<file path="config.mk">
export PLATFORM = ihp-sg13g2
export DESIGN_NAME = uart_rx_fsm
export DESIGN_NICKNAME = d
export VERILOG_FILES = /design/src/rtl/uart_rx_fsm.sv
export SDC_FILE = /design/constraint.sdc
export NUM_CORES = 1
export LEC_CHECK = 0
export ABC_AREA = 1
export BUFFER_PORTS_ARGS = -buffer_cell sg13g2_buf_2
export CELL_PAD_IN_SITES_DETAIL_PLACEMENT = 0
export CELL_PAD_IN_SITES_GLOBAL_PLACEMENT = 1
export CORE_AREA = 18 18 81 84
export CTS_CLUSTER_SIZE = 8
export DETAILED_ROUTE_END_ITERATION = 8
export DIE_AREA = 0 0 99 102
export PLACE_DENSITY_LB_ADDON = 0.1
export SLEW_MARGIN = 15
export SYNTH_ARGS = -nofsm -noshare
export SYNTH_HDL_FRONTEND = slang
export SYNTH_SLANG_ARGS = --single-unit
export TNS_END_PERCENT = 5
</file>
<file path="constraint.sdc">
create_clock -name clk -period 1.65 [get_ports clk]
set_clock_uncertainty 0.15 [all_clocks]
set_input_delay 0 -clock clk [delete_from_list [all_inputs] [get_ports clk]]
set_output_delay 0 -clock clk [all_outputs]
set_load 0.01 [all_outputs]
</file>
<file path="src/rtl/uart_rx_fsm.sv">
// uart_rx_fsm: frame sequencer for the UART receiver (start / data / parity / stop).
// Build option RX_FSM_FRAME_ERR_EN adds the sticky frm_err flag; otherwise frm_err is tied low.
module uart_rx_fsm #(
    parameter int PRESCALE = 8
) (
    input  logic       clk,
    input  logic       rst,
    input  logic       rx_in,
    input  logic       par_en,
    input  logic [5:0] edge_cnt,
    input  logic [3:0] bit_cnt,
    input  logic       strt_glitch,
    input  logic       par_err,
    input  logic       stp_err,
    output logic       cnt_en,
    output logic       dat_samp_en,
    output logic       deser_en,
    output logic       strt_chk_en,
    output logic       par_chk_en,
    output logic       stp_chk_en,
    output logic       data_valid,
    output logic       frm_err
);

    typedef enum logic [2:0] {
        IDLE   = 3'd0,
        START  = 3'd1,
        DATA   = 3'd2,
        PARITY = 3'd3,
        STOP   = 3'd4
    } state_t;

    localparam logic [5:0] EDGE_LAST = 6'(PRESCALE);
    localparam logic [5:0] EDGE_CHK  = 6'(PRESCALE - 1);
    localparam logic [3:0] DATA_BITS = 4'd8;

    state_t state, state_nxt;
    logic   par_en_q, par_en_nxt;
    logic   data_valid_nxt;
    logic   edge_last, edge_chk;

    assign edge_last = (edge_cnt == EDGE_LAST);
    assign edge_chk  = (edge_cnt == EDGE_CHK);

    // NOTE: state elements use non-blocking assignments so every register samples pre-edge values.
    always_ff @(posedge clk or posedge rst) begin
        if (rst) begin
            state      <= IDLE;
            par_en_q   <= 1'b0;
            data_valid <= 1'b0;
        end else begin
            state      <= state_nxt;
            par_en_q   <= par_en_nxt;
            data_valid <= data_valid_nxt;
        end
    end

    // NOTE: every output of this block gets a default first, so no path can infer a latch.
    always_comb begin
        state_nxt      = state;
        par_en_nxt     = par_en_q;
        data_valid_nxt = 1'b0;
        cnt_en         = 1'b0;
        dat_samp_en    = 1'b0;
        deser_en       = 1'b0;
        strt_chk_en    = 1'b0;
        par_chk_en     = 1'b0;
        stp_chk_en     = 1'b0;

        case (state)
            IDLE: begin
                if (!rx_in) begin
                    state_nxt  = START;
                    par_en_nxt = par_en;
                end
            end
            START: begin
                cnt_en      = 1'b1;
                dat_samp_en = 1'b1;
                strt_chk_en = edge_chk;
                if (edge_last) begin
                    state_nxt = strt_glitch ? IDLE : DATA;
                end
            end
            DATA: begin
                cnt_en      = 1'b1;
                dat_samp_en = 1'b1;
                deser_en    = edge_chk;
                if (edge_last && (bit_cnt == DATA_BITS)) begin
                    state_nxt = par_en_q ? PARITY : STOP;
                end
            end
            PARITY: begin
                cnt_en      = 1'b1;
                dat_samp_en = 1'b1;
                par_chk_en  = edge_chk;
                if (edge_last) begin
                    state_nxt = par_err ? IDLE : STOP;
                end
            end
            STOP: begin
                cnt_en      = 1'b1;
                dat_samp_en = 1'b1;
                stp_chk_en  = edge_chk;
                if (edge_last) begin
                    state_nxt      = IDLE;
                    data_valid_nxt = !stp_err;
                end
            end
            default: begin
                state_nxt = IDLE;
            end
        endcase
    end

`ifdef RX_FSM_FRAME_ERR_EN
    logic frm_set;

    // Set on a failed parity or stop check; a later good frame clears it.
    assign frm_set = edge_last &&
                     (((state == STOP) && stp_err) || ((state == PARITY) && par_err));

    always_ff @(posedge clk or posedge rst) begin
        if (rst) begin
            frm_err <= 1'b0;
        end else if (frm_set) begin
            frm_err <= 1'b1;
        end else if (data_valid) begin
            frm_err <= 1'b0;
        end
    end
`else
    assign frm_err = 1'b0;
`endif

endmodule

</file>
==> results of run 1 <==
report_power, final:
| part | switching, W | internal (W) | total, W |
|---|---|---|---|
| combinational | 0.000161 | 0.000131 | 0.000292 |
| sequential | 0.0000354 | 0.000230 | 0.000266 |
| clock | 0.0000303 | 0.0000374 | 0.0000679 |
routing by layer:
metal   vias to the layer above  GRT usage [%]  share of wire, %
Metal1                      263              -                 -
Metal2                      181           6.39                53
Metal5                        -              0                 0
Metal4                        0              0                 0
Metal3                        0           4.91                47
layout make-up:
cell class                      count  area [µm²]
Timing Repair Buffer               29         298
Sequential cell                     5         247
Multi-Input combinational cell     45         377
Clock inverter                      1        5.44
Clock buffer                        3        27.2
Tie cell                            1        7.26
Fill cell                         316        2980
Inverter                           12        65.3
cell families (layout without fill, tap and decap cells):
logic type / Yosys count / after routing / share of synthesized area (%)
AO/OA/AOI/OAI: 1 / 1 / 1.28
other: 1 / 1 / 1.02
buffers and inverters: 14 / 45 / 11.3
XOR/XNOR: 1 / 1 / 2.05
flip-flops: 5 / 5 / 34.5
AND/OR/NAND/NOR: 43 / 43 / 49.9
cells in the mapped netlist (all sizes together):
cell | n | share of area, %
tielo | 1 | 1.0
nor3 | 2 | 2.6
dfrbpq | 5 | 35
xnor2 | 1 | 2.0
nand3 | 8 | 10
nand4 | 1 | 1.5
nand2 | 17 | 18
a21oi | 1 | 1.3
nor2b | 1 | 1.3
buf | 2 | 2.0
nor2 | 12 | 13
inv | 12 | 9.2
nor4 | 2 | 3.1
what timing repair did:
| action | 4_1_cts | 5_1_grt |
|---|---|---|
| endpoints found under the setup margin | 0 | 1 |
| hold endpoints to repair | 2 | 0 |
| setup buffers | 0 | 1 |
| gates resized for setup | 0 | 1 |
| hold buffers | 5 | 0 |
state kept, by name (all words and copies together), names as in the netlist:
| signal | cells |
|---|---|
| data_valid | 1 |
| par_en_q | 1 |
| state | 3 |
cells in the final DEF, fill, tap and decap left out:
| cell type | n |
|---|---|
| sg13g2_xnor2_1 | 1 |
| sg13g2_nor4_1 | 2 |
| sg13g2_nor2_1 | 11 |
| sg13g2_nand2_1 | 15 |
| sg13g2_buf_1 | 1 |
| sg13g2_dlygate4sd3_1 | 5 |
| sg13g2_nor2b_1 | 1 |
| sg13g2_inv_1 | 13 |
| sg13g2_buf_2 | 26 |
| sg13g2_nand3_1 | 8 |
| sg13g2_a21oi_1 | 1 |
| sg13g2_tielo | 1 |
| sg13g2_nand4_1 | 1 |
| sg13g2_nor2_2 | 1 |
| sg13g2_dfrbpq_2 | 1 |
| sg13g2_nor3_1 | 2 |
| sg13g2_nand2_2 | 2 |
| sg13g2_dfrbpq_1 | 4 |
worst max path at each step:
stage | cells after the start | start | end | slack, ps
global placement | 7 | state[2] | state[0] | 490
floorplan | 6 | state[1] | state[2] | 680
finish | 6 | state[1] | par_en_q | 140
global route | 6 | state[2] | par_en_q | 50
detailed placement | 7 | state[2] | state[0] | 530
CTS | 6 | state[1] | par_en_q | 80
metrics by stage:
stage	util (%)	cells	setup slack (ps)
floorplan	-	65	682
global placement	22.5	86	493
detailed placement	22.5	86	528
CTS	25.4	95	75.7
global route	25.6	96	46.8
finish	25.6	96	136
==> reports/results.md, run 1 <==
| Metric | This run | Unit |
| --- | --- | --- |
| Maximum cell stage delay along the critical path | 380 | ps |
| Total via count after detailed routing | 444 | - |
| Status | completed | - |
| Total Metal4 wirelength after detailed routing | 0 | µm |
| Wire length of the first global-routing pass | 2880 | µm |
| Half-perimeter wire length after detailed placement | 1610 | µm |
| Cell at the root of the clock tree | sg13g2_buf_2 | - |
| Sequential cell area fraction in the yosys report | 34.5 | % |
| DRT Wirelength | 1870 | µm |
| Unrepaired setup endpoints after global routing | no | - |
| Register-to-Register Setup Slack | 140 | ps |
| Post-layout total power | 0.000626 | W |
| Die W | 99 | µm |
| Most repeated library cell on the critical path | sg13g2_dlygate4sd3_1 | - |
| Clock transition at the register clock pins on the worst setup and hold paths after CTS | 40 | ps |
| Largest fanout on the critical path | 6 | - |
| PwrDens | 609 | nW/µm² |
| DIE AREA | 10100 | µm² |
| Slew HR | 90.1 | % |
| Via count of the first global-routing pass | 451 | - |
| Path type of the worst min-delay path | in -> async | - |
| Syn_area_per_cell | 10.9 | µm² |
| CTS buffer count | 3 | - |
| Total congestion overflow after global routing | 0 | - |
| Setup Viol. Count Final | 0 | - |
| TritonCTS clock tree | done | - |
| Crit path capture type | flop | - |
| Category of the worst setup path launch point | flop | - |
| Final Wtd Congestion | 0.510 | - |
| Initial antenna violation count | 0 | - |
| Family of cells with the greatest summed delay on the critical path | buffers and inverters | - |
| Clock Latency Late Sink | 140 | ps |
| Cell count of the worst reg-to-reg path | 6 | - |
| Via density | 4.63 | - |
| Required time at the worst-slack endpoint | 1530 | ps |
| Number of endpoints with negative hold slack in the final report | 0 | - |
| Quantity of I/O buffers inserted on ports | 23 | - |
| Non-Filler Cell Area, Final | 1030 | µm² |
| Critical Path, Cell by Cell | nor2_2 > nand3_1 > nor2_1 > dlygate4sd3_1 > a21oi_1 > dlygate4sd3_1 | - |
| Highest ir drop seen on vdd | 7.44 | mV |
| Violation count after the first detailed-route iteration | 10 | - |
| Number of max-fanout violations in the final report | 0 | - |
| Top achievable clock speed | 0.661 | GHz |
| Average routed wire per standard cell | 19.5 | µm |
| Core region area | 4010 | µm² |
| Tmin final | 1510 | ps |
| Instance count of the mapped netlist | 65 | - |
| Maximum number of pins on one net before global-route repair | 9 | - |
| Number of inserted diodes | 0 | - |
| Data arrival time of the worst path | 1390 | ps |
| Worst Path Class, Setup | reg -> reg | - |
| DRC viols | 0 | - |
| Synthesis warning total | 1 | - |
| Standard-cell rows | 17 | - |
| Number of detailed-route iterations in the first pass | 4 | - |
| Ratio of cells with drive above 1 in the final layout | 31.3 | % |
| Maximum level of the CTS H-tree | 1 | - |
| Maximum buffer depth of the clock tree | 2 | - |
| Transition time at the pin with the least slew margin | 249 | ps |
| Leakage power figure | 185 | nW |
| Origin of the critical flop-to-flop path | state[1] | - |
| Netlist cell types | 15 | - |
| Number of max-cap violations | 0 | - |
| Endpoint of the most critical register-to-register path | par_en_q | - |
| Slowest stage cell on the critical path | sg13g2_dlygate4sd3_1 | - |
| Cell area after synthesis | 709 | µm² |
| Die height | 102 | µm |
| Number of sinks driven by the clock tree | 5 | - |
| Placed Area | 904 | µm² |
| Final ANT Viol Nets | 0 | - |
| Setup TNS | 0 | ps |
| Final Hold Slack | 12.2 | ps |
| Global Route Usage Sum | 2.80 | % |
| Metal2 Routed Length | 983 | µm |
| Net count of the mapped netlist | 82 | - |
| Tapcells inserted | 0 | - |
| IO Count | 25 | - |
| Share of the clock period used by the worst path after layout | 91.7 | % |
| Buffers plus inverters on the worst setup path | 2 | - |
| Starting density of the core | 17.7 | % |
| Metal3 Wirelength | 887 | µm |
| Number of pins with negative max-slew slack in the final report | 0 | - |
| Number of flip-flops and latches in the synthesized netlist | 5 | - |
| Net count reported at finish | 114 | - |
| Area added between synthesis and finish | 44.8 | % |
Note: power is estimated with default switching activity, not from simulation.
==> run 2: changes to the inputs <==
- PLACE_DENSITY_LB_ADDON: 0.1 -> 0.05
==> run 2 against run 1 <==
  * Utilization decreased by 0.63 points
  * Sequential share of layout area increased by 0.43 points
  * Hold slack improved by 2.5 ps
  * Critical path depth decreased by 1
  * Sequential power about the same
  * First-iteration DRC count increased by 40%
  * Register-to-register slack improved by 300 ps
  * Die area unchanged
  * Clock power decreased by 3%
  * Largest power group unchanged
  * Highest routed layer unchanged
==> reports/results.md, run 2 (synthesized netlist as in run 1, its figures left out) <==
| Metric | This run | Unit | vs previous |
| --- | --- | --- | --- |
| Half-perimeter wire length after detailed placement | 1570 | µm | -2.3% |
| Critical hold path startpoint | strt_glitch | - |  |
| Final ANT Viol Nets | 0 | - | unchanged |
| Path length in cells of the critical path | 5 | - | -1 |
| Commonest non-fill, non-tap cell in the layout | sg13g2_buf_2 | - |  |
| Top achievable clock speed | 0.827 | GHz | +25% |
| Slew HR | 90.1 | % | about the same |
| Critical Path, Cell by Cell | nor2_2 > nand3_1 > nor2_1 > a21oi_1 > dlygate4sd3_1 | - |  |
| Via density | 4.68 | - | +1.2% |
| DRC viols | 0 | - | unchanged |
| Family of cells with the greatest summed delay on the critical path | buffers and inverters | - |  |
| TritonCTS clock tree | done | - |  |
| Launching instance or port of the critical path | state[1] | - |  |
| Initial antenna violation count | 0 | - | unchanged |
| Maximum level of the CTS H-tree | 1 | - | unchanged |
| Core region area | 4010 | µm² | unchanged |
| Metal3 Resource Use GR | 4.31 | % | -0.59 points |
| Violation count after the first detailed-route iteration | 14 | - | +4 |
| Number of sinks driven by the clock tree | 5 | - | unchanged |
| Number of inserted diodes | 0 | - | unchanged |
| Buffers plus inverters on the worst setup path | 1 | - | -1 |
| Setup TNS | 0 | ps | unchanged |
| Post-layout total power | 0.000615 | W | -1.8% |
| Unrepaired setup endpoints after global routing | no | - |  |
| Leakage power figure | 187 | nW | +1.2% |
| Number of max-cap violations | 0 | - | unchanged |
| Largest register FFs | 3 | - | unchanged |
| CTS buffer count | 3 | - | unchanged |
| PostCTS Resize Cnt | 0 | - | unchanged |
| Cell count of the worst reg-to-reg path | 5 | - | -1 |
| Worst Path Class, Setup | reg -> reg | - |  |
| Share of the clock period used by the worst path after layout | 73.3 | % | -18 points |
| Path type of the worst min-delay path | in -> reg | - |  |
| Starting density of the core | 17.7 | % | unchanged |
| Filler instances | 310 | - | -1.9% |
| Required time at the worst-slack endpoint | 1530 | ps | about the same |
| Standard-cell rows | 17 | - | unchanged |
| DRT Wirelength | 1810 | µm | -3.2% |
| Setup Viol. Count Final | 0 | - | unchanged |
| Tapcells inserted | 0 | - | unchanged |
| Category of the worst setup path launch point | flop | - |  |
| Most frequent cells in the layout | sg13g2_buf_2, sg13g2_nand2_1, sg13g2_inv_1 | - |  |
| Average routed wire per standard cell | 19.3 | µm | -1.1% |
| Highest ir drop seen on vdd | 2.26 | mV | -70% |
| Final Wtd Congestion | 0.491 | - | -3.8% |
| Switching share of power | 37.1 | % | +0.87 points |
| Crit path capture type | flop | - |  |
| Data arrival time of the worst path | 1080 | ps | -310 ps |
| Quantity of I/O buffers inserted on ports | 23 | - | unchanged |
| IO Count | 25 | - | unchanged |
| Cell at the root of the clock tree | sg13g2_buf_2 | - |  |
| Total net switching power | 0.000228 | W | +0.59% |
| Register ranked first by flip-flop count | state | - |  |
| Global Route Usage Sum | 2.68 | % | -0.11 points |
| Top Registers | state (3), data_valid (1), par_en_q (1) | - |  |
| Multi-input gate area | 377 | µm² | unchanged |
| Global routing Metal2 resource utilization | 6.63 | % | +0.24 points |
| Number of detailed-route iterations in the first pass | 2 | - | -2 |
| Maximum cell stage delay along the critical path | 380 | ps | about the same |
| Seq pwr share | 43.4 | % | +0.9 points |
| Clock transition at the register clock pins on the worst setup and hold paths after CTS | 40 | ps | about the same |
| Origin of the critical flop-to-flop path | state[1] | - |  |
| Die height | 102 | µm | unchanged |
| Total congestion overflow after global routing | 0 | - | unchanged |
| Clock Power Share | 10.7 | % | -0.2 points |
| Clock Latency Late Sink | 140 | ps | about the same |
| Number of max-fanout violations in the final report | 0 | - | unchanged |
| Hold Path Cell Cnt | 6 | - |  |
| Internal power | 0.000386 | W | -3.1% |
| Wire length of the first global-routing pass | 2910 | µm | +0.97% |
| DIE AREA | 10100 | µm² | unchanged |
| Number of endpoints with negative hold slack in the final report | 0 | - | unchanged |
| Number of pins with negative max-slew slack in the final report | 0 | - | unchanged |
| Via count of the first global-routing pass | 515 | - | +14% |
| Register cell area after layout | 245 | µm² | -0.74% |
| Total via count after detailed routing | 440 | - | -0.90% |
| Maximum number of pins on one net before global-route repair | 9 | - | unchanged |
| Transition time at the pin with the least slew margin | 249 | ps | +0.0954 ps |
| Net count reported at finish | 112 | - | -1.8% |
| Largest fanout on the critical path | 6 | - | unchanged |
| PwrDens | 614 | nW/µm² | +0.73% |
| Ratio of cells with drive above 1 in the final layout | 30.9 | % | -0.40 points |
| Metal4 demand-to-capacity share in global routing | 0 | % | unchanged |
| Tmin final | 1210 | ps | -304 ps |
| Slowest stage cell on the critical path | sg13g2_dlygate4sd3_1 | - |  |
| Die W | 99 | µm | unchanged |
| Area added between synthesis and finish | 41.2 | % |  |
| Status | completed | - |  |
| Relative contribution of combinational cells to total power | 45.9 | % | -0.8 points |
| Maximum buffer depth of the clock tree | 2 | - | unchanged |
| Layer with the highest usage | Metal2 | - |  |
[run 2: cell types whose count changed in the layout (fill, tap and decap cells not counted), sizes merged]
| cell | previous run | this run |
|---|---|---|
| buf | 27 | 26 |
| dlygate4sd3 | 5 | 4 |
[run 2: power by group through the flow]
stage | sequential [W] | clock (W) | combinational (W)
after global placement | 0.000272 | 0 | 0.000276
after global routing | 0.000275 | 0.0000738 | 0.000316
after detailed placement | 0.000269 | 0 | 0.000268
final | 0.000267 | 0.0000659 | 0.000282
after CTS | 0.000269 | 0.0000675 | 0.000285
after floorplan | 0.000255 | 0 | 0.000191
[run 2: path summary, 6_finish.rpt]
| kind | slack, ps | to |
|---|---|---|
| max in group asynchronous | 1310 | state[2] |
| worst max register to register | 440 | par_en_q |
| min in group asynchronous | 20 | par_en_q |
| worst max-delay path | 440 | par_en_q |
| worst min-delay path | 10 | state[1] |
| worst min register to register | 190 | state[0] |
[run 2: per-stage QoR]
| step | area (µm²) | worst slack [ps] | instances | hold WS [ps] | utilization (%) |
|---|---|---|---|---|---|
| 6_report | 1000 | 440 | 94 | 14.6 | 25.0 |
| 5_1_grt | 1000 | 319 | 94 | 29.4 | 25.0 |
| 4_1_cts | 1000 | 418 | 94 | 9.86 | 25.0 |
| 3_5_place_dp | 904 | 559 | 86 | -24.2 | 22.5 |
| 3_3_place_gp | 904 | 517 | 86 | -25.5 | 22.5 |
| 2_1_floorplan | 709 | 682 | 65 | -91.3 | - |
[run 2: tightest hold or removal path: cells and delay by family]
| family | cells | cell delay, ps |
|---|---|---|
| and+or+nand+nor | 4 | 190 |
| buffers and inverters | 2 | 80 |
[run 2: repair_timing]
action                                 CTS  global route
endpoints found under the hold margin    2             0
setup buffers                            0             0
hold buffers                             4             0
setup endpoints to repair                0             0
[run 2: area by class of cell]
cell class | count | area share (%)
Inverter | 12 | 6.52
Multi-Input combinational cell | 45 | 37.7
Tie cell | 1 | 0.725
Sequential cell | 5 | 24.5
Timing Repair Buffer | 27 | 27.4
Clock buffer | 3 | 2.72
Clock inverter | 1 | 0.543
[run 2: routing by layer]
layer,vias to the layer above,wire length (µm)
Metal5,-,0
Metal1,258,-
Metal2,182,1050
Metal3,0,764
Metal4,0,0
==> run 3: changes to the inputs <==
- clock period: 1.65 -> 1.3 ns (I/O delays scaled with it)
==> run 3 against run 2 <==
  * Count of clock-buffer cells in the layout stayed put
  * Utilization is 0.45 points higher
  * Worst setup slack worse by 320 ps
  * Final area is 1.8% higher
  * Maximum frequency is 3.0% higher
  * Hold slack worse by 3.0 ps
  * Sequential share of layout area is 0.079 points lower
  * Power is 30% higher
  * Sequential cell count stayed put
  * Clock power is 27% higher
  * Sequential power is 29% higher
  * First-iteration DRC count is 36% lower
  * Critical path type unchanged
  * Critical endpoint unchanged
==> reports/results.md, run 3 (synthesized netlist as in run 1, its figures left out) <==
| Metric | This run | Unit | vs previous |
| --- | --- | --- | --- |
| Tmin final | 1170 | ps | -34.8 ps |
| Average routed wire per standard cell | 19.2 | µm | -0.46% |
| Total congestion overflow after global routing | 0 | - | unchanged |
| Global Route Usage Sum | 2.68 | % | unchanged |
| PwrDens | 786 | nW/µm² | +28% |
| Violation count after the first detailed-route iteration | 9 | - | -5 |
| Non-Filler Cell Area, Final | 1020 | µm² | +1.8% |
| Slew HR | 90.1 | % | about the same |
| Filler instances | 310 | - | unchanged |
| Initial antenna violation count | 0 | - | unchanged |
| Ratio of cells with drive above 1 in the final layout | 32.3 | % | +1.4 points |
| Clock transition at the register clock pins on the worst setup and hold paths after CTS | 40 | ps | about the same |
| Core region area | 4010 | µm² | unchanged |
| Top Registers | state (3), data_valid (1), par_en_q (1) | - |  |
| Data arrival time of the worst path | 1050 | ps | -30 ps |
| DRT Wirelength | 1840 | µm | +1.7% |
| Die W | 99 | µm | unchanged |
| Unrepaired setup endpoints after global routing | no | - |  |
| Register-to-Register Setup Slack | 130 | ps | -320 ps |
| Register cell area after layout | 249 | µm² | +1.5% |
| Number of detailed-route iterations in the first pass | 2 | - | unchanged |
| Metal3 Wirelength | 775 | µm | +1.4% |
| Maximum buffer depth of the clock tree | 2 | - | unchanged |
| Net count reported at finish | 114 | - | +1.8% |
| Maximum cell stage delay along the critical path | 380 | ps | about the same |
| Worst Path Class, Setup | reg -> reg | - |  |
| Highest ir drop seen on vdd | 2.82 | mV | +25% |
| Total via count after detailed routing | 449 | - | +2.0% |
| Die height | 102 | µm | unchanged |
| Slowest stage cell on the critical path | sg13g2_dlygate4sd3_1 | - |  |
| Leakage power figure | 186 | nW | -0.66% |
| Largest fanout on the critical path | 4 | - | -2 |
| Number of endpoints with negative hold slack in the final report | 0 | - | unchanged |
| Number of max-fanout violations in the final report | 0 | - | unchanged |
| Total Metal4 wirelength after detailed routing | 0 | µm | unchanged |
| Transition time at the pin with the least slew margin | 249 | ps | -0.111 ps |
| Final Wtd Congestion | 0.491 | - | unchanged |
| Cell at the root of the clock tree | sg13g2_buf_2 | - |  |
| Tapcells inserted | 0 | - | unchanged |
| Starting density of the core | 17.7 | % | unchanged |
| Setup TNS | 0 | ps | unchanged |
| TritonCTS clock tree | done | - |  |
| Multi-input gate area | 377 | µm² | unchanged |
| Number of pins with negative max-slew slack in the final report | 0 | - | unchanged |
| Setup Viol. Count Final | 0 | - | unchanged |
| Clock Latency Late Sink | 140 | ps | about the same |
| Number of sinks driven by the clock tree | 5 | - | unchanged |
| Metal2 Routed Length | 1070 | µm | +1.7% |
| Non-filler cells in the finished layout | 96 | - | +2.1% |
| Via density | 4.68 | - | about the same |
| Final Hold Slack | 11.6 | ps | -3.05 ps |
| Maximum level of the CTS H-tree | 1 | - | unchanged |
| Maximum number of pins on one net before global-route repair | 9 | - | unchanged |
| CTS buffer count | 3 | - | unchanged |
| Via count of the first global-routing pass | 515 | - | unchanged |
| Placed Area | 904 | µm² | unchanged |
| Number of max-cap violations | 0 | - | unchanged |
| DRC viols | 0 | - | unchanged |
| Wire length of the first global-routing pass | 2910 | µm | unchanged |
| Quantity of I/O buffers inserted on ports | 23 | - | unchanged |
| Crit path capture type | flop | - |  |
| Area added between synthesis and finish | 43.7 | % |  |
| Standard-cell rows | 17 | - | unchanged |
| Post-layout total power | 0.000801 | W | +30% |
| Top achievable clock speed | 0.851 | GHz | +3.0% |
| Required time at the worst-slack endpoint | 1180 | ps | -350 ps |
| Status | completed | - |  |
| Number of cells in the design after placement | 86 | - | unchanged |
| Final ANT Viol Nets | 0 | - | unchanged |
| Share of the clock period used by the worst path after layout | 90.4 | % | +17 points |
| Path type of the worst min-delay path | in -> reg | - |  |
| Largest register FFs | 3 | - | unchanged |
| Critical Path, Cell by Cell | nor2_2 > nand3_1 > nor2_1 > a21oi_1 > dlygate4sd3_1 | - |  |
| Half-perimeter wire length after detailed placement | 1570 | µm | unchanged |
| Register ranked first by flip-flop count | state | - |  |
| Category of the worst setup path launch point | flop | - |  |
| Most frequent cells in the layout | sg13g2_buf_2, sg13g2_nand2_1, sg13g2_inv_1 | - |  |
| Commonest non-fill, non-tap cell in the layout | sg13g2_buf_2 | - |  |
| DIE AREA | 10100 | µm² | unchanged |
| IO Count | 25 | - | unchanged |
| Number of inserted diodes | 0 | - | unchanged |
==> run 3: changes by cell type in the layout (fill, tap and decap cells not counted) <==
cell and change:
sg13g2_dfrbpq_2 +2, sg13g2_dfrbpq_1 -2, sg13g2_buf_1 +2
==> run 3: power breakdown <==
group | switching (W) | internal (W) | total, W
registers | 0.0000492 | 0.000294 | 0.000344
clock network | 0.0000362 | 0.0000475 | 0.0000839
logic | 0.000210 | 0.000164 | 0.000374
==> run 3: worst paths after layout <==
path / start / to / cells after the start
min: strt_glitch / state[1] / 6
min reg2reg: state[1] / state[1] / 2
max: state[0] / par_en_q / 5
min in group asynchronous: rst / state[1] / 2
max in group asynchronous: rst / data_valid / 2
max reg2reg: state[0] / par_en_q / 5
==> run 3: area by class of cell <==
type | count | area share (%)
inverters | 12 | 6.41
flip-flops and latches | 5 | 24.4
repair buffers | 29 | 28.3
clock buffers | 3 | 2.67
clock inverters | 1 | 0.534
multi-input cells | 45 | 37.0
tie cells | 1 | 0.712
==> run 3: layer usage <==
| metal | GRT usage [%] | part of all wire, % | up-vias |
|---|---|---|---|
| Metal1 | - | - | 262 |
| Metal2 | 6.63 | 58 | 187 |
| Metal3 | 4.31 | 42 | 0 |
| Metal4 | 0 | 0 | 0 |
| Metal5 | 0 | 0 | - |
==> run 3: worst max-delay path: cells and delay by family (launching register included) <==
kind,cells,cell delay (ps)
AO/OA/AOI/OAI,1,40
buffers and inverters,1,380
flip-flops,1,220
AND/OR/NAND/NOR,3,270
==> run 3: timing repair <==
action,4_1_cts,5_1_grt
setup buffers,0,2
setup endpoints to repair,0,1
hold endpoints to repair,2,0
hold buffers,4,0
gates resized for setup,0,2
==> run 3: per-stage QoR <==
step	util, %	worst slack (ps)
after global routing	25.4	35.4
after detailed placement	22.5	209
after global placement	22.5	167
after CTS	25.0	68.2
final	25.4	125
after floorplan	-	332
